The PDK used here is ASAP7 with modified .lib files: the timing, capacitance and power values were changed, while the .lef, .gds and wire RC files are unchanged. All results below are for the modified .lib, and differ from what the original PDK gives.

**src/rtl/clint_pkg.sv**
```systemverilog
// rtl/clint_pkg.sv - shared CLINT address map, size encodings and bus-master types
package clint_pkg;

    localparam int CLINT_ADDR_WIDTH = 16;
    localparam int CLINT_SIZE_WIDTH = 2;
    localparam int CLINT_REG_WIDTH  = 32;
    localparam int CLINT_BUS_WIDTH  = 64;

    localparam logic [CLINT_ADDR_WIDTH-1:0] MSIP_ADDR     = 16'h0000;
    localparam logic [CLINT_ADDR_WIDTH-1:0] MTIMECMP_ADDR = 16'h4000;
    localparam logic [CLINT_ADDR_WIDTH-1:0] MTIME_ADDR    = 16'hBFF8;

    localparam logic [CLINT_SIZE_WIDTH-1:0] SIZE_WORD  = 2'b10;
    localparam logic [CLINT_SIZE_WIDTH-1:0] SIZE_DWORD = 2'b11;

    typedef enum logic [2:0] {
        ST_IDLE, ST_RD_ISSUE, ST_RD_CAP, ST_WR_ISSUE, ST_RESP
    } state_e;

    typedef enum logic [2:0] {
        OP_WORD_RD, OP_WORD_WR, OP_DW_RD, OP_MTIME_RD, OP_DW_WR, OP_MTIMECMP_WR, OP_ERROR
    } op_e;

    // Step list: does this step target the high word (addr + 4)?
    function automatic logic step_hi(op_e op, logic [1:0] step);
        case (op)
            OP_DW_RD, OP_DW_WR, OP_MTIMECMP_WR: return step == 2'd1;
            OP_MTIME_RD:                        return step != 2'd1;
            default:                            return 1'b0;
        endcase
    endfunction

    function automatic logic [1:0] last_step(op_e op);
        case (op)
            OP_DW_RD, OP_DW_WR:          return 2'd1;
            OP_MTIME_RD, OP_MTIMECMP_WR: return 2'd2;
            default:                     return 2'd0;
        endcase
    endfunction

endpackage

```
**src/rtl/clint_bus_master.sv**
```systemverilog
// rtl/clint_bus_master.sv - LSU-to-CLINT initiator splitting requests into word bus cycles
module clint_bus_master
    import clint_pkg::*;
#(
    parameter int MAX_OUTSTANDING = 1,
    parameter int ADDR_WIDTH      = CLINT_ADDR_WIDTH,
    parameter int SIZE_WIDTH      = CLINT_SIZE_WIDTH,
    parameter int REG_DATA_WIDTH  = CLINT_REG_WIDTH,
    parameter int BUS_DATA_WIDTH  = CLINT_BUS_WIDTH
) (
    input  logic                        clk,
    input  logic                        rst,
    input  logic                        req_valid,
    output logic                        req_ready,
    input  logic                        req_write,
    input  logic [ADDR_WIDTH-1:0]       req_addr,
    input  logic [SIZE_WIDTH-1:0]       req_size,
    input  logic [2*REG_DATA_WIDTH-1:0] req_wdata,
    output logic                        rsp_valid,
    input  logic                        rsp_ready,
    output logic [2*REG_DATA_WIDTH-1:0] rsp_rdata,
    output logic                        rsp_error,
    output logic [ADDR_WIDTH-1:0]       bus_clint_read_addr,
    output logic [ADDR_WIDTH-1:0]       bus_clint_write_addr,
    output logic [SIZE_WIDTH-1:0]       bus_clint_read_size,
    output logic [SIZE_WIDTH-1:0]       bus_clint_write_size,
    output logic [REG_DATA_WIDTH-1:0]   bus_clint_data,
    output logic                        bus_clint_rd,
    output logic                        bus_clint_wr,
    input  logic [BUS_DATA_WIDTH-1:0]   clint_bus_data
);

    localparam int RW = REG_DATA_WIDTH;

    state_e                 state_q, state_d;
    op_e                    op_q, op_d;
    logic [1:0]             step_q, step_d;
    logic [ADDR_WIDTH-1:0]  addr_q, addr_d;
    logic [2*RW-1:0]        wdata_q, wdata_d;
    logic [RW-1:0]          lo_q, lo_d, hi_q, hi_d;
    logic                   req_ready_q, req_ready_d;
    logic                   rsp_valid_q, rsp_valid_d;
    logic                   rsp_error_q, rsp_error_d;
    logic [2*RW-1:0]        rsp_rdata_q, rsp_rdata_d;
    logic                   rd_q, rd_d, wr_q, wr_d;
    logic [ADDR_WIDTH-1:0]  rd_addr_q, rd_addr_d, wr_addr_q, wr_addr_d;
    logic [SIZE_WIDTH-1:0]  rd_size_q, rd_size_d, wr_size_q, wr_size_d;
    logic [RW-1:0]          bus_data_q, bus_data_d;
    logic [RW-1:0]          cap_word;
    logic                   unused_bits;

    assign cap_word    = clint_bus_data[RW-1:0];
    assign unused_bits = ^{clint_bus_data[BUS_DATA_WIDTH-1:RW], MAX_OUTSTANDING != 1};

    // The mtimecmp sequence parks lo at all-ones first so the compare can never pass mid-update.
    function automatic logic [RW-1:0] wr_word(op_e op, logic [1:0] step, logic [2*RW-1:0] wd);
        if (op == OP_MTIMECMP_WR && step == 2'd0) return '1;
        return step_hi(op, step) ? wd[2*RW-1:RW] : wd[RW-1:0];
    endfunction

    always_comb begin
        state_d     = state_q;
        op_d        = op_q;
        step_d      = step_q;
        addr_d      = addr_q;
        wdata_d     = wdata_q;
        lo_d        = lo_q;
        hi_d        = hi_q;
        rsp_error_d = rsp_error_q;
        rsp_rdata_d = rsp_rdata_q;
        case (state_q)
            ST_IDLE: if (req_valid && req_ready_q) begin
                addr_d      = req_addr;
                wdata_d     = req_wdata;
                step_d      = 2'd0;
                lo_d        = '0;
                hi_d        = '0;
                rsp_rdata_d = '0;
                rsp_error_d = 1'b0;
                if (req_size == SIZE_WIDTH'(SIZE_WORD) && req_addr[1:0] == 2'b00)
                    op_d = req_write ? OP_WORD_WR : OP_WORD_RD;
                else if (req_size == SIZE_WIDTH'(SIZE_DWORD) && req_addr[2:0] == 3'b000) begin
                    if (req_write)
                        op_d = (req_addr == ADDR_WIDTH'(MTIMECMP_ADDR)) ? OP_MTIMECMP_WR : OP_DW_WR;
                    else
                        op_d = (req_addr == ADDR_WIDTH'(MTIME_ADDR)) ? OP_MTIME_RD : OP_DW_RD;
                end else
                    op_d = OP_ERROR;
                if (op_d == OP_ERROR) begin
                    rsp_error_d = 1'b1;
                    state_d     = ST_RESP;
                end else
                    state_d = req_write ? ST_WR_ISSUE : ST_RD_ISSUE;
            end
            ST_RD_ISSUE: state_d = ST_RD_CAP;
            ST_RD_CAP: begin
                if (op_q == OP_MTIME_RD) begin
                    if (step_q == 2'd0) hi_d = cap_word;
                    else if (step_q == 2'd1) lo_d = cap_word;
                end else if (step_hi(op_q, step_q))
                    hi_d = cap_word;
                else
                    lo_d = cap_word;
                // A carry into mtime hi between the two hi reads forces a fresh hi-lo-hi pass.
                if (op_q == OP_MTIME_RD && step_q == 2'd2 && cap_word != hi_q) begin
                    step_d  = 2'd0;
                    state_d = ST_RD_ISSUE;
                end else if (step_q == last_step(op_q)) begin
                    rsp_rdata_d = {hi_d, lo_d};
                    state_d     = ST_RESP;
                end else begin
                    step_d  = step_q + 2'd1;
                    state_d = ST_RD_ISSUE;
                end
            end
            ST_WR_ISSUE: begin
                if (step_q == last_step(op_q))
                    state_d = ST_RESP;
                else
                    step_d = step_q + 2'd1;
            end
            ST_RESP: if (rsp_ready) begin
                rsp_error_d = 1'b0;
                rsp_rdata_d = '0;
                state_d     = ST_IDLE;
            end
            default: state_d = ST_IDLE;
        endcase

        req_ready_d = (state_d == ST_IDLE);
        rsp_valid_d = (state_d == ST_RESP);
        rd_d        = 1'b0;
        wr_d        = 1'b0;
        rd_addr_d   = '0;
        wr_addr_d   = '0;
        rd_size_d   = '0;
        wr_size_d   = '0;
        bus_data_d  = '0;
        if (state_d == ST_RD_ISSUE) begin
            rd_d      = 1'b1;
            rd_addr_d = addr_d + (step_hi(op_d, step_d) ? ADDR_WIDTH'(4) : '0);
            rd_size_d = SIZE_WIDTH'(SIZE_WORD);
        end
        if (state_d == ST_WR_ISSUE) begin
            wr_d       = 1'b1;
            wr_addr_d  = addr_d + (step_hi(op_d, step_d) ? ADDR_WIDTH'(4) : '0);
            wr_size_d  = SIZE_WIDTH'(SIZE_WORD);
            bus_data_d = wr_word(op_d, step_d, wdata_d);
        end
    end

    always_ff @(posedge clk or negedge rst) begin
        if (!rst) begin
            state_q     <= ST_IDLE;
            op_q        <= OP_WORD_RD;
            step_q      <= '0;
            addr_q      <= '0;
            wdata_q     <= '0;
            lo_q        <= '0;
            hi_q        <= '0;
            req_ready_q <= 1'b0;
            rsp_valid_q <= 1'b0;
            rsp_error_q <= 1'b0;
            rsp_rdata_q <= '0;
            rd_q        <= 1'b0;
            wr_q        <= 1'b0;
            rd_addr_q   <= '0;
            wr_addr_q   <= '0;
            rd_size_q   <= '0;
            wr_size_q   <= '0;
            bus_data_q  <= '0;
        end else begin
            state_q     <= state_d;
            op_q        <= op_d;
            step_q      <= step_d;
            addr_q      <= addr_d;
            wdata_q     <= wdata_d;
            lo_q        <= lo_d;
            hi_q        <= hi_d;
            req_ready_q <= req_ready_d;
            rsp_valid_q <= rsp_valid_d;
            rsp_error_q <= rsp_error_d;
            rsp_rdata_q <= rsp_rdata_d;
            rd_q        <= rd_d;
            wr_q        <= wr_d;
            rd_addr_q   <= rd_addr_d;
            wr_addr_q   <= wr_addr_d;
            rd_size_q   <= rd_size_d;
            wr_size_q   <= wr_size_d;
            bus_data_q  <= bus_data_d;
        end
    end

    assign req_ready            = req_ready_q;
    assign rsp_valid            = rsp_valid_q;
    assign rsp_error            = rsp_error_q;
    assign rsp_rdata            = rsp_rdata_q;
    assign bus_clint_rd         = rd_q;
    assign bus_clint_wr         = wr_q;
    assign bus_clint_read_addr  = rd_addr_q;
    assign bus_clint_write_addr = wr_addr_q;
    assign bus_clint_read_size  = rd_size_q;
    assign bus_clint_write_size = wr_size_q;
    assign bus_clint_data       = bus_data_q;

endmodule

```
**config.mk**
```make
export PLATFORM = asap7
export DESIGN_NAME = clint_bus_master
export DESIGN_NICKNAME = d
export VERILOG_FILES = /design/src/rtl/clint_pkg.sv /design/src/rtl/clint_bus_master.sv
export SDC_FILE = /design/constraint.sdc
export NUM_CORES = 1
export LEC_CHECK = 0
export ABC_AREA = 0
export BUFFER_PORTS_ARGS = -buffer_cell BUFx2_ASAP7_75t_R
export CAP_MARGIN = 15
export CELL_PAD_IN_SITES_DETAIL_PLACEMENT = 1
export CELL_PAD_IN_SITES_GLOBAL_PLACEMENT = 1
export CORE_MARGIN = 1.5
export CORE_UTILIZATION = 25
export CORNER = TC
export DETAILED_ROUTE_END_ITERATION = 16
export HOLD_SLACK_MARGIN = 8.0
export PLACE_DENSITY = 0.47
export SYNTH_ARGS = -nofsm -noshare
export SYNTH_HDL_FRONTEND = slang
export SYNTH_SLANG_ARGS = --single-unit
export TC_NLDM_LIB_FILES = /design/modified/asap7sc7p5t_AO_RVT_TT_nldm_211120.lib /design/modified/asap7sc7p5t_INVBUF_RVT_TT_nldm_220122.lib /design/modified/asap7sc7p5t_OA_RVT_TT_nldm_211120.lib /design/modified/asap7sc7p5t_SIMPLE_RVT_TT_nldm_211120.lib /design/modified/asap7sc7p5t_SEQ_RVT_TT_nldm_220123.lib
export TNS_END_PERCENT = 100
```
**constraint.sdc**
```tcl
# times in ps, capacitances in fF
create_clock -name clk -period 712 [get_ports clk]
set_clock_uncertainty 20 [all_clocks]
set_input_delay 106.8 -clock clk [delete_from_list [all_inputs] [get_ports clk]]
set_output_delay 106.8 -clock clk [all_outputs]
set_load 0.5 [all_outputs]
```
**asap7_excerpts/config.mk**
```make
# Excerpt of asap7/config.mk
# A value set with ?= is a default, which the design's own settings replace.
export DONT_USE_CELLS          = *x1p*_ASAP7* *xp*_ASAP7*
export DONT_USE_CELLS          += SDF* ICG*
export IO_PLACER_H             ?= M4
export IO_PLACER_V             ?= M5
export MIN_ROUTING_LAYER       ?= M2
export MIN_CLK_ROUTING_LAYER   ?= M4
export MAX_ROUTING_LAYER       ?= M7
```
**asap7_excerpts/tech.lef**
```lef
# Excerpt of asap7/lef/asap7_tech_1x_201209.lef
LAYER M1
  TYPE ROUTING ;
  DIRECTION VERTICAL ;
  PITCH 0.036 ;
  WIDTH 0.018 ;
END M1
LAYER M2
  TYPE ROUTING ;
  DIRECTION HORIZONTAL ;
  WIDTH 0.018 ;
  PITCH 0.045 0.036 ;
END M2
LAYER M3
  TYPE ROUTING ;
  DIRECTION VERTICAL ;
  PITCH 0.036 ;
  WIDTH 0.018 ;
END M3
LAYER M4
  TYPE ROUTING ;
  DIRECTION HORIZONTAL ;
  PITCH 0.048 ;
  WIDTH 0.024 ;
END M4
LAYER M5
  TYPE ROUTING ;
  DIRECTION VERTICAL ;
  PITCH 0.048 ;
  WIDTH 0.024 ;
END M5
LAYER M6
  TYPE ROUTING ;
  DIRECTION HORIZONTAL ;
  PITCH 0.064 ;
  WIDTH 0.032 ;
END M6
LAYER M7
  TYPE ROUTING ;
  DIRECTION VERTICAL ;
  PITCH 0.064 ;
  WIDTH 0.032 ;
  TYPE ROUTING ;
  DIRECTION VERTICAL ;
END M7
# Excerpt of asap7/lef/asap7sc7p5t_28_R_1x_220121a.lef
SITE asap7sc7p5t
  CLASS CORE ;
  SIZE 0.054 BY 0.270 ;
END asap7sc7p5t
```
**asap7_excerpts/setRC.tcl**
```tcl
# Excerpt of asap7/setRC.tcl
# Resistance in kohm and capacitance in fF, per um of wire. Final timing uses extracted values instead.
set_layer_rc -layer M2 -resistance 4.62311E-02 -capacitance 1.84542E-01
set_layer_rc -layer M3 -resistance 3.63251E-02 -capacitance 1.53955E-01
set_layer_rc -layer M4 -resistance 2.03083E-02 -capacitance 1.89434E-01
set_layer_rc -layer M5 -resistance 1.93005E-02 -capacitance 1.71593E-01
set_layer_rc -layer M6 -resistance 1.18619E-02 -capacitance 1.76146E-01
set_layer_rc -layer M7 -resistance 1.25311E-02 -capacitance 1.47030E-01
set_wire_rc -signal -resistance 3.23151E-02 -capacitance 1.73323E-01
set_wire_rc -clock -resistance 5.13971E-02 -capacitance 1.44549E-01
```
**asap7_excerpts/modified/cells.lib**
```liberty
/* modified .lib (not the original values) */
/* Excerpt of the modified library that the flow read. Cells: for some kinds of gate, the type with
   the most total area after synthesis of the first run. It also covers part of the worst setup path
   after layout of the first run. Delay tables are given for some arcs of that path, cut to the rows
   and columns near its slews and loads. Where several tables fit an arc's edges, the slowest sets
   its delay; tables that set no delay on this path are left out. The other tables are samples, cut
   to their first index points. All files have the units and conditions of the first. Other cells,
   attributes and tables are omitted. */
/* /design/modified/asap7sc7p5t_AO_RVT_TT_nldm_211120.lib (modified) */
library (asap7sc7p5t_AO_RVT_TT_nldm_211120) {
  delay_model : table_lookup;
  capacitive_load_unit (1,ff);
  leakage_power_unit : "1pW";
  time_unit : "1ps";
  voltage_unit : "1V";
  nom_voltage : 0.7;
  lu_table_template (delay_template_7x7_x1) {
    variable_1 : input_net_transition;
    variable_2 : total_output_net_capacitance;
  }
  cell (AOI21x1_ASAP7_75t_R) {
    area : 0.11664;
    leakage_power () {
      value : 361.833;
    }
    pin (Y) {
      direction : output;
      function : "(!A1 * !B) + (!A2 * !B)";
      timing () {
        related_pin : "B";
        timing_sense : negative_unate;
        timing_type : combinational;
        when : "(A1 * !A2)";
        cell_fall (delay_template_7x7_x1) {
          index_1 ("5, 10, 20");
          index_2 ("0.72, 1.44, 2.88");
          values ( \
            "6.54943, 8.41651, 12.0105", \
            "8.24776, 10.1087, 13.8", \
            "10.7185, 13.1868, 17.1427" \
          );
        }
      }
    }
    pin (A1) {
      direction : input;
      capacitance : 0.956767;
    }
    pin (A2) {
      direction : input;
      capacitance : 0.828429;
    }
    pin (B) {
      direction : input;
      capacitance : 0.975558;
    }
  }
}
/* /design/modified/asap7sc7p5t_INVBUF_RVT_TT_nldm_220122.lib (modified) */
library (asap7sc7p5t_INVBUF_RVT_TT_nldm_211120) {
  lu_table_template (delay_template_7x7_x1) {
    variable_1 : input_net_transition;
    variable_2 : total_output_net_capacitance;
  }
  power_lut_template (power_template_7x7_x1) {
    variable_1 : input_transition_time;
    variable_2 : total_output_net_capacitance;
  }
  cell (BUFx2_ASAP7_75t_R) {
    area : 0.0729;
    leakage_power () {
      value : 253.752;
    }
    pin (Y) {
      direction : output;
      function : "A";
    }
    pin (A) {
      direction : input;
      capacitance : 0.507565;
    }
  }
  cell (BUFx3_ASAP7_75t_R) {
    area : 0.08748;
    pin (Y) {
      direction : output;
      function : "A";
      timing () {
        related_pin : "A";
        timing_sense : positive_unate;
        timing_type : combinational;
        cell_rise (delay_template_7x7_x1) {
          index_1 ("40, 80");
          index_2 ("23.04, 46.08");
          values ( \
            "91.1491, 140.999", \
            "103.061, 153.026" \
          );
        }
      }
    }
    pin (A) {
      direction : input;
      capacitance : 0.59811;
    }
  }
  cell (INVx1_ASAP7_75t_R) {
    area : 0.04374;
    leakage_power () {
      value : 78.273;
    }
    pin (Y) {
      direction : output;
      function : "!A";
      timing () {
        related_pin : "A";
        timing_sense : negative_unate;
        timing_type : combinational;
        cell_fall (delay_template_7x7_x1) {
          index_1 ("10, 20, 40, 80");
          index_2 ("0.72, 1.44, 2.88");
          values ( \
            "14.6547, 19.3032, 28.1899", \
            "19.2016, 25.4112, 34.9632", \
            "25.2111, 33.8629, 46.7081", \
            "32.9793, 45.064, 63.0735" \
          );
        }
      }
      internal_power () {
        related_pin : "A";
        rise_power (power_template_7x7_x1) {
          index_1 ("5, 10");
          index_2 ("0.72, 1.44, 2.88");
          values ( \
            "0.115497, 0.118519, 0.120561", \
            "0.110425, 0.113276, 0.114149" \
          );
        }
      }
    }
    pin (A) {
      direction : input;
      capacitance : 0.526939;
    }
  }
}
/* /design/modified/asap7sc7p5t_OA_RVT_TT_nldm_211120.lib (modified) */
library (asap7sc7p5t_OA_RVT_TT_nldm_211120) {
  lu_table_template (delay_template_7x7_x1) {
    variable_1 : input_net_transition;
    variable_2 : total_output_net_capacitance;
  }
  power_lut_template (power_template_7x7_x1) {
    variable_1 : input_transition_time;
    variable_2 : total_output_net_capacitance;
  }
  cell (OA21x2_ASAP7_75t_R) {
    area : 0.10206;
    leakage_power () {
      value : 252.507;
    }
    pin (Y) {
      direction : output;
      function : "(A1 * B) + (A2 * B)";
      timing () {
        related_pin : "A2";
        timing_sense : positive_unate;
        timing_type : combinational;
        cell_rise (delay_template_7x7_x1) {
          index_1 ("80, 160");
          index_2 ("1.44, 2.88");
          values ( \
            "41.2741, 45.4396", \
            "51.6981, 56.0954" \
          );
        }
      }
      internal_power () {
        related_pin : "B";
        when : "(!A1 * A2)";
        rise_power (power_template_7x7_x1) {
          index_1 ("5, 10, 20");
          index_2 ("1.44, 2.88, 5.76");
          values ( \
            "0.169916, 0.178127, 0.186458", \
            "0.166293, 0.174257, 0.182801", \
            "0.1622, 0.165886, 0.175166" \
          );
        }
      }
    }
    pin (A1) {
      direction : input;
      capacitance : 0.521403;
    }
    pin (A2) {
      direction : input;
      capacitance : 0.549798;
    }
    pin (B) {
      direction : input;
      capacitance : 0.538295;
    }
  }
}
/* /design/modified/asap7sc7p5t_SIMPLE_RVT_TT_nldm_211120.lib (modified) */
library (asap7sc7p5t_SIMPLE_RVT_TT_nldm_211120) {
  lu_table_template (delay_template_7x7_x1) {
    variable_1 : input_net_transition;
    variable_2 : total_output_net_capacitance;
  }
  cell (AND2x2_ASAP7_75t_R) {
    area : 0.08748;
    leakage_power () {
      value : 293.581;
    }
    pin (Y) {
      direction : output;
      function : "(A * B)";
    }
    pin (A) {
      direction : input;
      capacitance : 0.44466;
    }
    pin (B) {
      direction : input;
      capacitance : 0.484216;
    }
  }
  cell (AND4x2_ASAP7_75t_R) {
    area : 0.11664;
    pin (Y) {
      direction : output;
      function : "(A * B * C * D)";
      timing () {
        related_pin : "C";
        timing_sense : positive_unate;
        timing_type : combinational;
        cell_rise (delay_template_7x7_x1) {
          index_1 ("10, 20");
          index_2 ("2.88, 5.76, 11.52");
          values ( \
            "57.6605, 68.4083, 86.659", \
            "60.2371, 71.0101, 89.2434" \
          );
        }
      }
    }
    pin (A) {
      direction : input;
      capacitance : 0.546574;
    }
    pin (B) {
      direction : input;
      capacitance : 0.507063;
    }
    pin (C) {
      direction : input;
      capacitance : 0.504788;
    }
    pin (D) {
      direction : input;
      capacitance : 0.520551;
    }
  }
  cell (NAND2x1_ASAP7_75t_R) {
    area : 0.08748;
    leakage_power () {
      value : 179.734;
    }
    pin (Y) {
      direction : output;
      function : "(!A) + (!B)";
      timing () {
        related_pin : "A";
        timing_sense : negative_unate;
        timing_type : combinational;
        cell_rise (delay_template_7x7_x1) {
          index_1 ("5, 10, 20");
          index_2 ("0.72, 1.44");
          values ( \
            "12.0374, 15.4759", \
            "14.0273, 17.5786", \
            "18.2708, 21.7552" \
          );
        }
      }
    }
    pin (A) {
      direction : input;
      capacitance : 0.851557;
    }
    pin (B) {
      direction : input;
      capacitance : 0.851685;
    }
  }
  cell (NOR2x1_ASAP7_75t_R) {
    area : 0.08748;
    leakage_power () {
      value : 149.354;
    }
    pin (Y) {
      direction : output;
      function : "(!A * !B)";
      timing () {
        related_pin : "A";
        timing_sense : negative_unate;
        timing_type : combinational;
        cell_rise (delay_template_7x7_x1) {
          index_1 ("5, 10");
          index_2 ("0.72, 1.44");
          values ( \
            "9.78094, 12.7377", \
            "11.3655, 14.3456" \
          );
        }
      }
    }
    pin (A) {
      direction : input;
      capacitance : 1.01137;
    }
    pin (B) {
      direction : input;
      capacitance : 1.02735;
    }
  }
  cell (OR3x1_ASAP7_75t_R) {
    area : 0.08748;
    leakage_power () {
      value : 178.804;
    }
    pin (Y) {
      direction : output;
      function : "(A) + (B) + (C)";
      timing () {
        related_pin : "A";
        timing_sense : positive_unate;
        timing_type : combinational;
        cell_rise (delay_template_7x7_x1) {
          index_1 ("5, 10");
          index_2 ("0.72, 1.44, 2.88");
          values ( \
            "13.4377, 16.5286, 22.4025", \
            "15.1302, 18.2152, 24.0984" \
          );
        }
      }
    }
    pin (A) {
      direction : input;
      capacitance : 0.384481;
    }
    pin (B) {
      direction : input;
      capacitance : 0.35949;
    }
    pin (C) {
      direction : input;
      capacitance : 0.359676;
    }
  }
  cell (TIEHIx1_ASAP7_75t_R) {
    area : 0.04374;
    leakage_power () {
      value : 1.68352;
    }
    pin (H) {
      direction : output;
      function : "1";
    }
  }
  cell (XNOR2x2_ASAP7_75t_R) {
    area : 0.16038;
    pin (Y) {
      direction : output;
      function : "(A * B) + (!A * !B)";
      timing () {
        related_pin : "B";
        timing_sense : negative_unate;
        timing_type : combinational;
        when : "!A";
        cell_rise (delay_template_7x7_x1) {
          index_1 ("20, 40, 80");
          index_2 ("1.44, 2.88, 5.76");
          values ( \
            "41.23, 45.3945, 52.9662", \
            "47.4629, 51.6237, 59.1923", \
            "56.0777, 60.2478, 67.7681" \
          );
        }
      }
    }
    pin (A) {
      direction : input;
      capacitance : 0.855936;
    }
    pin (B) {
      direction : input;
      capacitance : 0.827506;
    }
  }
  cell (XOR2x2_ASAP7_75t_R) {
    area : 0.16038;
    leakage_power () {
      value : 476.197;
    }
    pin (Y) {
      direction : output;
      function : "(A * !B) + (!A * B)";
    }
    pin (A) {
      direction : input;
      capacitance : 0.810337;
    }
    pin (B) {
      direction : input;
      capacitance : 0.855387;
    }
  }
}
/* /design/modified/asap7sc7p5t_SEQ_RVT_TT_nldm_220123.lib (modified) */
library (asap7sc7p5t_SEQ_RVT_TT_nldm_220123) {
  lu_table_template (delay_template_7x7) {
    variable_1 : input_net_transition;
    variable_2 : total_output_net_capacitance;
  }
  power_lut_template (passive_power_template_7x1) {
    variable_1 : input_transition_time;
  }
  cell (DFFASRHQNx1_ASAP7_75t_R) {
    area : 0.37908;
    leakage_power () {
      value : 398.206;
    }
    pin (QN) {
      direction : output;
      function : "IQN";
      timing () {
        related_pin : "CLK";
        timing_sense : non_unate;
        timing_type : rising_edge;
        cell_rise (delay_template_7x7) {
          index_1 ("10, 20, 40");
          index_2 ("2.88, 5.76, 11.52");
          values ( \
            "76.0727, 92.1558, 119.833", \
            "79.907, 95.9846, 123.685", \
            "86.2615, 102.344, 130.017" \
          );
        }
      }
    }
    pin (CLK) {
      direction : input;
      capacitance : 0.462899;
      internal_power () {
        when : "(!D * !RESETN * !SETN * !QN)";
        rise_power (passive_power_template_7x1) {
          index_1 ("5, 10");
          values ( \
            "0.234972, 0.232415" \
          );
        }
      }
    }
    pin (D) {
      direction : input;
      capacitance : 0.561679;
    }
    pin (RESETN) {
      direction : input;
      capacitance : 0.73979;
    }
    pin (SETN) {
      direction : input;
      capacitance : 1.07945;
    }
    ff (IQN,IQNN) {
      clear : "!SETN";
      clocked_on : "CLK";
      next_state : "!D";
      preset : "!RESETN";
    }
  }
}
```
Results with the modified .lib:
-- Yosys cells after proc, flatten, opt, wreduce, memory -nomap -nowiden
Index checks and enable logic that the tools add are counted.
- register bits after elaboration: 289
- input port bits: 151
- word-level logic and storage cells: 146
- add/sub/neg operators: 3
- equal/unequal tests: 31
- mux-type cells: 72
- reduce and logical (&&, ||, !) cells: 22
- operators with widths (cell ; count):
    $mux 32 ; 12
    $mux 64 ; 6
    $pmux 64 s3 ; 1
    $pmux 32 s2 ; 2
    $mux 16 ; 4
    $mux 3 ; 15
    $add 16x3->16 ; 2
    $ne 32x32->1 ; 1
    $eq 3x2->1 const B ; 7
    $eq 3x3->1 const B ; 7
    $mux 2 ; 10
    $mux 1 ; 17
    $eq 16x15->1 const B ; 1
    $eq 16x16->1 const B ; 1
    $pmux 3 s5 ; 1
    $logic_not 3->1 ; 3
    $ne 2x2->1 const B ; 4
    $eq 2x2->1 const B ; 3
    $eq 3x1->1 const B ; 2
    $logic_and 1x1->1 ; 6
    $logic_not 2->1 ; 3
    $pmux 2 s3 ; 1
    $reduce_or 3->1 ; 2
    $reduce_and 5->1 ; 1
    other kinds (11) ; 16

-- Longest topological paths before layout
Gate-level depths: netlist of the first run.
- depth after elaboration: 18
- gate-level depth with buffers: 14

-- Worst setup path after synthesis of the first run
OpenSTA, ideal clock, no wires.
- path type: input-to-reg
- from: input port clint_bus_data[25]
- to: register bus_data_q[10], in the netlist bus_clint_data[10]
- library setup time: 31.4 ps
- arrival: 513.7 ps
- data required time: 660.6 ps
- slack: 146.9 ps
- stages on the path: 12
- buffers on the path: 2
- path through: XOR2x2 > AND4x1 > AND5x1 > AND4x2 > OAI22x1 > INVx5 > OA211x2 > BUFx12f > BUFx4f > OA21x2 > AOI21x1 > AOI21x1
- word-level cells in the longest chain between the ends: 11
- elaborated cells on any way between the ends: 19
- ends and longest elaborated chain (element ; RTL line ; source):
    from (decl) ; clint_bus_master.sv:30 ; input logic [BUS_DATA_WIDTH-1:0] clint_bus_data
    $ne 32x32->1 (*) ; clint_bus_master.sv:105 ; if (op_q == OP_MTIME_RD && step_q == 2'd2 && cap_word != hi_q) begin
    $logic_and 1x1->1 (*) ; clint_bus_master.sv:105 ;
    $mux 2 (*) ; clint_bus_master.sv:105 ;
    $pmux 2 s3 (*) ; clint_bus_master.sv:71 ; case (state_q)
    via step_d[1] ; clint_bus_master.sv:37 ; logic [1:0] step_q, step_d;
    $ne 2x1->1 / $eq 2x1->1 (equally long branches) ; clint_pkg.sv:28, clint_pkg.sv:27 ;
    $pmux 1 s2 ; clint_pkg.sv:26 ; case (op)
    $mux 1 ; clint_bus_master.sv:58 ; return step_hi(op, step) ? wd[2*RW-1:RW] : wd[RW-1:0];
    $mux 1 ; clint_bus_master.sv:144 ; if (state_d == ST_WR_ISSUE) begin
    $mux 32 ; clint_bus_master.sv:58 ;
    $mux 32 (*) ; clint_bus_master.sv:58 ;
    $mux 32 (*) ; clint_bus_master.sv:144 ;
    via bus_data_d[10] ; clint_bus_master.sv:48 ; logic [RW-1:0] bus_data_q, bus_data_d;
    to (signal assigned) ; clint_bus_master.sv:190 ; bus_data_q <= bus_data_d;
    to (decl) ; clint_bus_master.sv:48 ;
The timed path passes the listed nets; every way through them passes the cells marked *. The select of a mux whose other input is x is not followed.
A chain may end at the register's enable or synchronous reset.

-- Cells and area after synthesis of the first run, for the excerpt's cell types
- instances and area (cell type ; count ; total area (um^2)):
    DFFASRHQNx1 ; 284 ; 107.659
    OA21x2 ; 155 ; 15.819
    INVx1 ; 224 ; 9.798
    NAND2x1 ; 111 ; 9.710
    BUFx2 ; 129 ; 9.404
    AOI21x1 ; 71 ; 8.281
    XOR2x2 ; 34 ; 5.453
    NOR2x1 ; 49 ; 4.287
    AND2x2 ; 31 ; 2.712
    OR3x1 ; 24 ; 2.100
    BUFx3 ; 20 ; 1.750
    XNOR2x2 ; 5 ; 0.802
    AND4x2 ; 2 ; 0.233
    TIEHIx1 ; 1 ; 0.044
    other types (34) ; 277 ; 34.598
    total ; 1417 ; 212.649

-- Cell delays on the worst setup path of the routed design of the first run
Loads are pin plus wire capacitance. Wire resistance can move a delay away from a plain table lookup.
- path type: reg-to-reg
- launch clock arrival: 155.6 ps
- arc by arc (cell type ; arc ; transitions ; input wire delay (ps) ; input slew (ps) ; load (fF) ; arc delay (ps) ; output arrival (ps)):
    DFFASRHQNx1 ; CLK to QN ; rise to rise ; 0.0 ; 25.7 ; 7.82 ; 106.6 ; 262.2
    AND2x4 ; A to Y ; rise to rise ; 2.4 ; 96.1 ; 4.21 ; 48.5 ; 313.1
    AND3x1 ; C to Y ; rise to rise ; 0.2 ; 23.1 ; 4.84 ; 62.3 ; 375.6
    AO21x1 ; A1 to Y ; rise to rise ; 0.7 ; 70.2 ; 1.99 ; 32.0 ; 408.2
    INVx1 ; A to Y ; rise to fall ; 0.1 ; 22.8 ; 1.46 ; 26.7 ; 435.1
    XNOR2x2 ; B to Y ; fall to rise ; 0.1 ; 29.2 ; 1.10 ; 43.1 ; 478.2
    AND4x2 ; C to Y ; rise to rise ; 0.1 ; 14.3 ; 8.58 ; 77.9 ; 556.2
    BUFx3 ; A to Y ; rise to rise ; 1.2 ; 70.3 ; 28.74 ; 109.1 ; 666.6
    OA21x2 ; A2 to Y ; rise to rise ; 6.0 ; 155.8 ; 1.03 ; 49.9 ; 722.4
    AOI21x1 ; B to Y ; rise to fall ; 0.0 ; 16.1 ; 0.90 ; 10.3 ; 732.7
    AOI21x1 ; A2 to Y ; fall to rise ; 0.1 ; 24.5 ; 0.63 ; 14.3 ; 747.2
- arrival: 747.2 ps
- data required time: 819.9 ps
- slack: 72.7 ps

Results with the modified .lib:
==> results of run 1 <==
==> logic make-up (layout without fill, tap and decap cells) <==
logic type,after synthesis,count (layout)
other,2,286
AOI/OAI and AO/OA,423,423
and+or+nand+nor,277,277
buffers and inverters,388,773
xor gates and xnor gates,43,43
DFF,284,284
==> where the power goes <==
group | switching [mW] | internal, mW
Clock | 0.180 | 0.187
Combinational | 0.347 | 0.246
Sequential | 0.0415 | 0.412
Total | 0.568 | 0.846
==> area by class of cell <==
cell class              instances  area share (%)
inverters                     228            3.79
clock inverters                 5           0.164
flip-flops and latches        284            40.3
well taps                     268            2.93
tie cells                     286            4.69
multi-input cells             743            30.8
clock buffers                  30            2.84
repair buffers                510            14.5
==> state kept, by name, summed over array words and instances, names as in the netlist, 2 cells and up <==
name and cells:
wdata_q 64, bus_clint_write_addr 16, hi_q 32, op_q 3, state_q 2, addr_q 16, lo_q 32, bus_clint_read_addr 16
step_q 2, rsp_rdata 64, bus_clint_data 32
==> layer usage <==
layer / vias up / routed length, um / part of all wire [%]
M7: - / 0 / 0
M2: 8961 / 2510 / 42
M4: 169 / 381 / 6.4
M3: 627 / 2870 / 48
M5: 0 / 209 / 3.5
M1: 5638 / - / -
M6: 0 / 0 / 0
==> cell usage in the layout (no fill, tap or decap), types with 16 or more instances in the layout <==
cell type	n
BUFx16f	18
BUFx2	481
DFFASRHQNx1	284
AO32x1	58
NAND2x1	111
AND2x2	31
OA21x2	155
TIEHIx1	284
INVx1	224
NOR2x1	49
XOR2x2	34
OR3x1	24
AND4x1	16
AO21x1	39
OAI22x1	65
AOI21x1	71
==> critical path: cells and delay by family, from the launching register on <==
family | cells | cell delay [ps]
AOI/OAI and AO/OA | 4 | 106
xor gates and xnor gates | 1 | 43
buffers and inverters | 2 | 136
DFF | 1 | 107
and+or+nand+nor | 3 | 189
==> worst paths after layout <==
path / startpoint / endpoint / slack (ps) / cells after the start
min reg2reg: rsp_rdata[26] / rsp_rdata[26] / 43 / 1
min in group clk: clint_bus_data[31] / rsp_rdata[31] / 15 / 5
max reg2reg: rsp_valid / bus_clint_data[9] / 73 / 10
max: rsp_valid / bus_clint_data[9] / 73 / 10
max in group asynchronous: rst / bus_clint_data[16] / 538 / 3
min: rst / rsp_rdata[38] / 13 / 3
==> metrics by stage <==
stage	setup WS (ps)	hold slack, ps
3_5_place_dp	24.4	44.4
2_1_floorplan	147	42.0
3_3_place_gp	26.9	44.5
6_report	72.7	12.6
4_1_cts	68.5	8.06
5_1_grt	42.2	8.47
==> summary.txt, run 1 <==
Run status
  • Status: complete, no violations

Layout
  • Synth-to-layout area growth: 25.5%
  • Final instance area: 267 um2
  • Layout cell share with drive strength beyond 1: 38.7%
  • Fin cells: 2,354
  • Fill cells: 4,702
  • Register Area: 108 um2
  • Area of the multi-input gates: 82.1 um2
  • Fin util: 31.7%
  • N_diodes: 0
  • Nets: 2,224

GRT
  • Remaining global-route overflow: 0
  • M3 usage: 13.8%
  • First-pass GRT wire length: 8940 um
  • Vias in the first global route: 14,573
  • GRT busiest layer: M2
  • Largest net degree at the start of global routing: 65
  • Total track usage: 6.81%
  • M2 Resource Use GR: 16.1%
  • Global Route M4 Usage: 1.94%

Die
  • Core area: 841 um2
  • Initial Utilization: 25.3%
  • Total die area: 1030 um2
  • FP Rows: 107
  • Die H: 32.2 um
  • Width of the die: 32.2 um
  • I/O pin cnt: 288

Place
  • DP HPWL: 4010 um
  • IO buf count: 253
  • GPL Wtd Cong: 0.536
  • Placed cell count: 2,091
  • Area post-placement: 242 um2

Pwr
  • Overall power: 1.41 mW
  • Power per Cell Area: 5300 nW/um2
  • Leak pwr: 338 nW
  • Peak supply drop: 1.66 mV

Worst setup path
  • Worst path required time: 820 ps
  • CP max FO: 32
  • CP Launch Type: flip-flop
  • CP max stage cell: BUFx3
  • CP most frequent cell: AOI21x1
  • CP cell instances: AND2x4 -> AND3x1 -> AO21x1 -> INVx1 -> XNOR2x2 -> AND4x2 -> BUFx3 -> OA21x2 -> AOI21x1 -> AOI21x1
  • Slowest stage delay, CP: 109 ps
  • CP endpoint kind: flip-flop
  • CP Data Arrival Time: 747 ps
  • CP Class: reg2reg

Synthesis
  • Combinational family with the most area after synthesis: compound AO/OA/AOI/OAI gates
  • Synth Cell Area: 213 um2
  • Post-synthesis simple-gate area fraction: 12.2%
  • Register bit total from synthesis: 284
  • Most frequent cell after synthesis: DFFASRHQNx1
  • Top cell type by total area after synthesis: DFFASRHQNx1
  • Compound-gate portion of the synthesized area: 23.1%
  • FFs w/ async S/R, synth: 100%
  • Synth cell types: 48
  • Post-Synthesis Cells: 1,417
  • Post-synthesis sequential area ratio: 50.6%
  • Post-synthesis adder-cell area fraction: 0%
  • Yosys top cell area share: 50.6%
  • Warning count from the yosys run: 1
  • Post-synthesis xor/xnor area fraction: 3.27%
  • Largest cells by area after synthesis: DFFASRHQNx1 (51%), OA21x2 (7.4%), INVx1 (4.6%), NAND2x1 (4.6%), OAI22x1 (4.5%)
  • List of most frequent post-synthesis cells: DFFASRHQNx1 (284), INVx1 (224), OA21x2 (155)
  • Syn avg cell area: 0.150 um2
  • Post-synth top flop: DFFASRHQNx1

Detailed routing
  • Via density: 6.54
  • Routed vias: 15,395
  • Antenna-violating nets left: 0
  • Final WL: 5980 um
  • Violation count after the first detailed-route iteration: 267
  • Routed length per instance: 2.54 um
  • DRT Pass-1 Iters: 4
  • DRC Markers: 0

CTS
  • CTS Hold Bufs: 226
  • Clk root buf: BUFx8
  • Worst-Skew Late Latency: 160 ps
  • # clock sinks: 284
  • CTS Buf Count: 20
  • CTS tree: done
  • # Post-CTS Setup Buffers: 0
  • Max clock buf depth: 3
  • CTS H-Tree Depth: 1
  • Clock transition at the registers of the reported paths: 30 ps

Timing
  • Fmax: 1.56 GHz
  • Final setup viols: 0
  • Max-slew violations: 0
  • Fin. Hold Viols: 0
  • Final min period: 639 ps
  • Setup TNS: 0 ps
  • Worst slew margin: 20.1%
  • Tcrit/Tclk final: 89.8%
  • Worst-Margin Slew: 256 ps
  • Setup repair after global routing missed its margin: no

Run
  • Max-Cap Viols: 0

Hold path
  • Hold Path Class: in2async
Power figures use the tool's default switching activity.
==> run 2, diff against run 1 <==
--- a/config.mk
+++ b/config.mk
@@ -5,12 +5,12 @@
 export SDC_FILE = /design/constraint.sdc
 export NUM_CORES = 1
 export LEC_CHECK = 0
-export ABC_AREA = 0
+export ABC_AREA = 1
 export BUFFER_PORTS_ARGS = -buffer_cell BUFx2_ASAP7_75t_R
 export CAP_MARGIN = 15
 export CELL_PAD_IN_SITES_DETAIL_PLACEMENT = 1
 export CELL_PAD_IN_SITES_GLOBAL_PLACEMENT = 1
-export CORE_MARGIN = 1.5
+export CORE_MARGIN = 1
 export CORE_UTILIZATION = 25
 export CORNER = TC
 export DETAILED_ROUTE_END_ITERATION = 16
Results with the modified .lib:
==> run 2 against run 1 <==
Compared with the run above:
- maximum frequency decreased by 3.9%
- die area is 1.0% lower
- sequential cell count is the same
- worst setup slack worse by 26 ps
- routed wire length grew 3.4%
- synthesized cell count grew 18%
- sequential share of layout area is 2.3 points lower
- first-iteration DRC count increased by 9.7%
- area after synthesis is 5.8% higher
- core utilization about the same
- total power up 25%
- critical endpoint is now bus_clint_data[30]
- largest power group unchanged
- highest routed layer unchanged
==> summary.txt, run 2 <==
Die
  • FP Rows: 110 (+2.8%)
  • Die H: 32.0 um (-0.51%)
  • Total die area: 1020 um2 (-1.0%)
  • Width of the die: 32.0 um (-0.51%)
  • Initial Utilization: 25.3% (about the same)
  • I/O pin cnt: 288 (unchanged)
  • Core area: 890 um2 (+5.9%)

CTS
  • # clock sinks: 284 (unchanged)
  • CTS tree: done
  • Clock transition at the registers of the reported paths: 27 ps (-3 ps)
  • Max clock buf depth: 3 (unchanged)
  • CTS Buf Count: 20 (unchanged)
  • CTS H-Tree Depth: 1 (unchanged)
  • # Post-CTS Setup Buffers: 0 (unchanged)
  • Worst-Skew Late Latency: 160 ps (about the same)
  • Clk root buf: BUFx8
  • CTS Hold Bufs: 221 (-2.2%)

Synthesis
  • Post-Synthesis Cells: 1,669 (+18%)
  • Synth cell types: 33 (-31%)
  • FFs w/ async S/R, synth: 100% (unchanged)
  • Post-synth top flop: DFFASRHQNx1
  • Largest cells by area after synthesis: DFFASRHQNx1 (48%), AO21x1 (11%), NOR2x1 (9.5%), INVx1 (5.1%), AOI21x1 (4.8%)
  • Top cell type by total area after synthesis: DFFASRHQNx1
  • Synth Cell Area: 225 um2 (+5.8%)
  • Warning count from the yosys run: 1 (unchanged)
  • Most frequent cell after synthesis: DFFASRHQNx1
  • Yosys top cell area share: 47.8% (-2.8 points)
  • Post-synthesis sequential area ratio: 47.8% (-2.8 points)
  • Register bit total from synthesis: 284 (unchanged)
  • Syn avg cell area: 0.135 um2 (-10%)
  • List of most frequent post-synthesis cells: DFFASRHQNx1 (284), AO21x1 (278), INVx1 (260)

Place
  • GPL Wtd Cong: 0.527 (-1.7%)
  • IO buf count: 253 (unchanged)
  • Placed cell count: 2,381 (+14%)
  • DP HPWL: 4100 um (+2.2%)
  • Area post-placement: 258 um2 (+6.5%)

Layout
  • Nets: 2,501 (+12%)
  • Final instance area: 283 um2 (+5.9%)
  • Fill cells: 5,065 (+7.7%)
  • N_diodes: 0 (unchanged)
  • Fin util: 31.8% (about the same)
  • Commonest non-fill, non-tap cell in the layout: BUFx2
  • Synth-to-layout area growth: 25.6%
  • Layout cell share with drive strength beyond 1: 30.8% (-7.9 points)
  • Fin cells: 2,640 (+12%)
  • Most frequent cells in the layout: BUFx2 (478), DFFASRHQNx1 (284), TIEHIx1 (284), AO21x1 (278), INVx1 (259)

Hold path
  • HP Start: clint_bus_data[1]
  • Hold Path Class: in2reg

Pwr
  • Power per Cell Area: 6260 nW/um2 (+18%)
  • Peak supply drop: 2.49 mV (+50%)
  • Overall power: 1.77 mW (+25%)
  • Leak pwr: 392 nW (+16%)

Worst setup path
  • CP endpoint kind: flip-flop
  • Worst path required time: 821 ps (about the same)
  • Reg-to-reg startpoint: state_q[0]
  • CP Data Arrival Time: 774 ps (+27 ps)
  • CP max FO: 74 (+130%)
  • CP Class: reg2reg
  • CP Launch Type: flip-flop
  • CP Launch Point: state_q[0]

Detailed routing
  • M4 WL post-DR: 355 um (-6.8%)
  • DRT Pass-1 Iters: 4 (unchanged)
  • Violation count after the first detailed-route iteration: 293 (+9.7%)
  • Final WL: 6180 um (+3.4%)
  • Routed vias: 16,476 (+7.0%)
  • M3 WL: 2970 um (+3.2%)
  • Via density: 6.24 (-4.6%)
  • Antenna-violating nets left: 0 (unchanged)
  • M2 WL: 2670 um (+6.5%)
  • Routed length per instance: 2.34 um (-7.8%)
  • DRC Markers: 0 (unchanged)

GRT
  • Largest net degree at the start of global routing: 75 (+15%)
  • Vias in the first global route: 16,178 (+11%)
  • Remaining global-route overflow: 0 (unchanged)
  • First-pass GRT wire length: 9310 um (+4.2%)
  • Total track usage: 7.13% (+0.32 points)

Timing
  • Worst slew margin: 24.3% (+4.2 points)
  • Setup repair after global routing missed its margin: no
  • Tcrit/Tclk final: 93.5% (+3.7 points)
  • Worst-Margin Slew: 242 ps (-13.4 ps)
  • Fin. Hold Viols: 0 (unchanged)
  • Final min period: 665 ps (+26.1 ps)
  • Max-slew violations: 0 (unchanged)
  • Setup TNS: 0 ps (unchanged)
  • Final setup viols: 0 (unchanged)
  • Fmax: 1.50 GHz (-3.9%)

Run status
  • Status: complete, no violations

Run
  • Max-Cap Viols: 0 (unchanged)
run 2: critical path, cell delays in order (launching register included):
cell and delay, ps:
DFFASRHQNx1 90, INVx2 45, NOR2x1 24, NAND2x1 25, NOR2x2 32, BUFx6f 67
BUFx6f 121, NOR2x1 26, AO21x1 25, AND2x2 31, AOI21x1 10, AOI21x1 15
run 2: path summary, 6_finish.rpt:
| check | cells past startpoint | slack [ps] | end |
|---|---|---|---|
| min reg2reg | 2 | 60 | wdata_q[63] |
| min in group asynchronous | 3 | 32 | rsp_rdata[21] |
| max in group asynchronous | 3 | 573 | bus_clint_write_addr[12] |
| max | 11 | 47 | bus_clint_data[30] |
| max reg2reg | 11 | 47 | bus_clint_data[30] |
| min | 5 | 18 | lo_q[1] |
run 2: final cells by class:
type	instances	area, um2	area share, %
Sequential cell	284	108	38.1
Multi-Input combinational cell	971	94.6	33.5
Timing Repair Buffer	507	38.5	13.6
Inverter	280	12.8	4.53
Tie cell	286	12.5	4.42
Tap cell	276	8.05	2.85
Clock buffer	30	7.81	2.76
Clock inverter	6	0.758	0.268
run 2: cells by family after synthesis:
kind of cell	count (synthesis)	synth area share [%]
AO/OA/AOI/OAI	458	20.0
XOR/XNOR	37	2.64
buffers and inverters	412	10.1
flip-flops	284	47.8
other	2	0.0389
AND/OR/NAND/NOR	476	19.4
run 2: through the flow:
step / hold WS (ps) / worst slack [ps]
2_1_floorplan: 58.6 / 164
3_3_place_gp: 60.6 / 90.3
3_5_place_dp: 60.7 / 91.1
4_1_cts: 8.05 / 51.8
5_1_grt: 7.52 / 19.8
6_report: 18.5 / 46.5
run 2: layer usage:
layer	GRT usage (%)	share of wire, %
M2	17.2	43
M3	14.5	48
M4	1.72	5.7
M5	1.39	3.0
M6	0	0
M7	0	0
run 2: where the power goes:
group	leakage [nW]	internal (mW)	total, mW	switching, mW
Sequential	59.1	0.428	0.479	0.0506
Combinational	309	0.333	0.909	0.575
Clock	23.4	0.196	0.381	0.185
==> run 3, diff against run 2 <==
--- a/config.mk
+++ b/config.mk
@@ -11,11 +11,11 @@
 export CELL_PAD_IN_SITES_DETAIL_PLACEMENT = 1
 export CELL_PAD_IN_SITES_GLOBAL_PLACEMENT = 1
 export CORE_MARGIN = 1
-export CORE_UTILIZATION = 25
+export CORE_UTILIZATION = 46
 export CORNER = TC
 export DETAILED_ROUTE_END_ITERATION = 16
 export HOLD_SLACK_MARGIN = 8.0
-export PLACE_DENSITY = 0.47
+export PLACE_DENSITY = 0.79
 export SYNTH_ARGS = -nofsm -noshare
 export SYNTH_HDL_FRONTEND = slang
 export SYNTH_SLANG_ARGS = --single-unit
Results with the modified .lib:
==> run 3 against run 2 <==
Compared with the run above:
- sequential cell count unchanged
- final area decreased by 3.0%
- total power decreased by 1.6%
- highest routed layer unchanged
- core utilization increased by 25 points
==> summary.txt, run 3 (synthesis gave the netlist of run 2 again) <==
Run status
  • Status: complete, no violations

Die
  • FP Rows: 81 (-26%)
  • Die H: 24.1 um (-25%)
  • Width of the die: 24.1 um (-25%)
  • I/O pin cnt: 288 (unchanged)
  • Total die area: 582 um2 (-43%)
  • Core area: 483 um2 (-46%)
  • Initial Utilization: 46.6% (+21 points)

CTS
  • CTS H-Tree Depth: 1 (unchanged)
  • Max clock buf depth: 3 (unchanged)
  • # clock sinks: 284 (unchanged)
  • CTS Hold Bufs: 155 (-30%)
  • Clock transition at the registers of the reported paths: 26 ps (about the same)
  • CTS Buf Count: 19 (-5.0%)
  • Clk root buf: BUFx8
  • # Post-CTS Setup Buffers: 0 (unchanged)
  • Worst-Skew Late Latency: 153 ps (-7 ps)
  • CTS tree: done

Worst setup path
  • CP max FO: 20 (-73%)
  • Worst path required time: 813 ps (-8 ps)
  • Worst reg2reg endpoint: bus_clint_data[6]
  • Buf+Inv Stages, Crit Path: 4 (+1)
  • CP max stage cell: DFFASRHQNx1
  • R2R setup slack: 69 ps (+22 ps)
  • CP Data Arrival Time: 744 ps (-30 ps)
  • CP Class: reg2reg
  • CP endpoint kind: flip-flop
  • CP Launch Point: state_q[0]
  • Slowest stage delay, CP: 91 ps (-30 ps)
  • Top Family by Delay on Critical Path: simple AND/OR/NAND/NOR gates
  • Reg-to-reg startpoint: state_q[0]
  • R2R cell count: 15 (+4)
  • CP most frequent cell: AOI21x1
  • CP Launch Type: flip-flop
  • Critical path capture point: bus_clint_data[6]
  • CP cell instances: INVx2 -> NOR2x1 -> NAND2x1 -> NOR2x2 -> NAND2x1 -> INVx1 -> AOI22x1 -> INVx3 -> NOR3x1 -> AOI21x1 -> AOI21x1 -> BUFx6f -> AND2x2 -> AOI21x1 -> AOI21x1
  • Crit path depth: 15 (+4)

Layout
  • Commonest non-fill, non-tap cell in the layout: BUFx2
  • Synth-to-layout area growth: 21.9%
  • Most frequent cells in the layout: BUFx2 (408), DFFASRHQNx1 (284), TIEHIx1 (284), AO21x1 (278), INVx1 (259)
  • Nets: 2,432 (-2.8%)
  • N_diodes: 0 (unchanged)
  • Layout cell share with drive strength beyond 1: 28.7% (-2.1 points)

Place
  • IO buf count: 253 (unchanged)
  • GPL Wtd Cong: 0.544 (+3.3%)
  • DP HPWL: 3790 um (-7.4%)

Detailed routing
  • Violation count after the first detailed-route iteration: 390 (+33%)
  • Final WL: 5850 um (-5.3%)
  • M3 WL: 3010 um (+1.6%)
  • DRC Markers: 0 (unchanged)
  • Antenna-violating nets left: 0 (unchanged)
  • DRT Pass-1 Iters: 4 (unchanged)
  • Routed length per instance: 2.38 um (+1.8%)
  • M2 WL: 2070 um (-23%)
  • M4 WL post-DR: 572 um (+61%)
  • Via density: 6.87 (+10%)
  • Routed vias: 16,870 (+2.4%)

Timing
  • Worst-Margin Slew: 225 ps (-17.4 ps)
  • Max-slew violations: 0 (unchanged)
  • Setup TNS: 0 ps (unchanged)
  • Fin. Hold Viols: 0 (unchanged)
  • Setup repair after global routing missed its margin: no
  • Fmax: 1.55 GHz (+3.4%)
  • Tcrit/Tclk final: 90.4% (-3.1 points)
  • Final worst hold slack: 14.2 ps (-4.27 ps)
  • Worst slew margin: 29.7% (+5.4 points)
  • Final setup viols: 0 (unchanged)
  • Final min period: 643 ps (-22.0 ps)

Run
  • Max-Cap Viols: 0 (unchanged)

GRT
  • First-pass GRT wire length: 9070 um (-2.6%)
  • Remaining global-route overflow: 0 (unchanged)
  • Largest net degree at the start of global routing: 68 (-9.3%)
  • Vias in the first global route: 16,498 (+2.0%)
  • Total track usage: 12.0% (+4.9 points)

Pwr
  • Leak pwr: 383 nW (-2.3%)
  • Peak supply drop: 3.17 mV (+27%)
  • Power per Cell Area: 6340 nW/um2 (+1.4%)

Hold path
  • Hold Path Class: in2async
## run 3: cell count changes in the layout (fill, tap and decap cells not counted), sizes merged
cell,delta
BUF,-71
## run 3: cell type report
cell class                      count  area, um2
Timing Repair Buffer              439       33.5
Multi-Input combinational cell    971       94.6
Clock buffer                       27       7.83
Fill cell                        3566        209
Tie cell                          286       12.5
Inverter                          280       12.8
Tap cell                          162       4.72
Sequential cell                   284        108
Clock inverter                      6      0.729
## run 3: per-layer routing
layer	vias to the layer above	track usage, %	share of wire [%]
M4	169	2.85	9.8
M3	1102	26.3	51
M1	6124	-	-
M7	-	0	0
M6	0	0	0
M2	9475	26.9	35
M5	0	2.66	3.4
## run 3: worst reg2reg max path, delay by kind of cell, from the launching register on
family,cells,stage delay [ps]
buffers and inverters,4,177
AND/OR/NAND/NOR,6,184
flip-flops,1,91
AO/OA/AOI/OAI,5,141
## run 3: worst min-delay path by stage
stage,from,end,slack (ps),cells past startpoint
after floorplan,wdata_q[32],wdata_q[32],59,2
after global placement,wdata_q[39],wdata_q[39],60,2
after detailed placement,wdata_q[49],wdata_q[49],60,2
after CTS,rst,rsp_rdata[45],8,3
after global routing,req_addr[7],addr_q[7],9,3
final,rst,rsp_rdata[45],14,3
## run 3: through the flow
stage	setup WS, ps	utilization (%)	area, um2	cells	power, mW
after global routing	44.7	56.8	274	2455	1.81
after CTS	74.4	56.8	274	2454	1.73
after global placement	86.9	52.6	254	2266	1.32
final	68.6	56.8	274	2455	1.74
after floorplan	164	-	237	1953	1.25
after detailed placement	86.6	52.6	254	2266	1.34
## run 3: report_power, final
group / switching [mW] / total, mW / leakage [nW] / internal (mW)
combinational: 0.572 / 0.881 / 300 / 0.308
sequential: 0.0541 / 0.483 / 59.1 / 0.428
clock: 0.178 / 0.377 / 23.7 / 0.199
total: 0.804 / 1.74 / 383 / 0.936
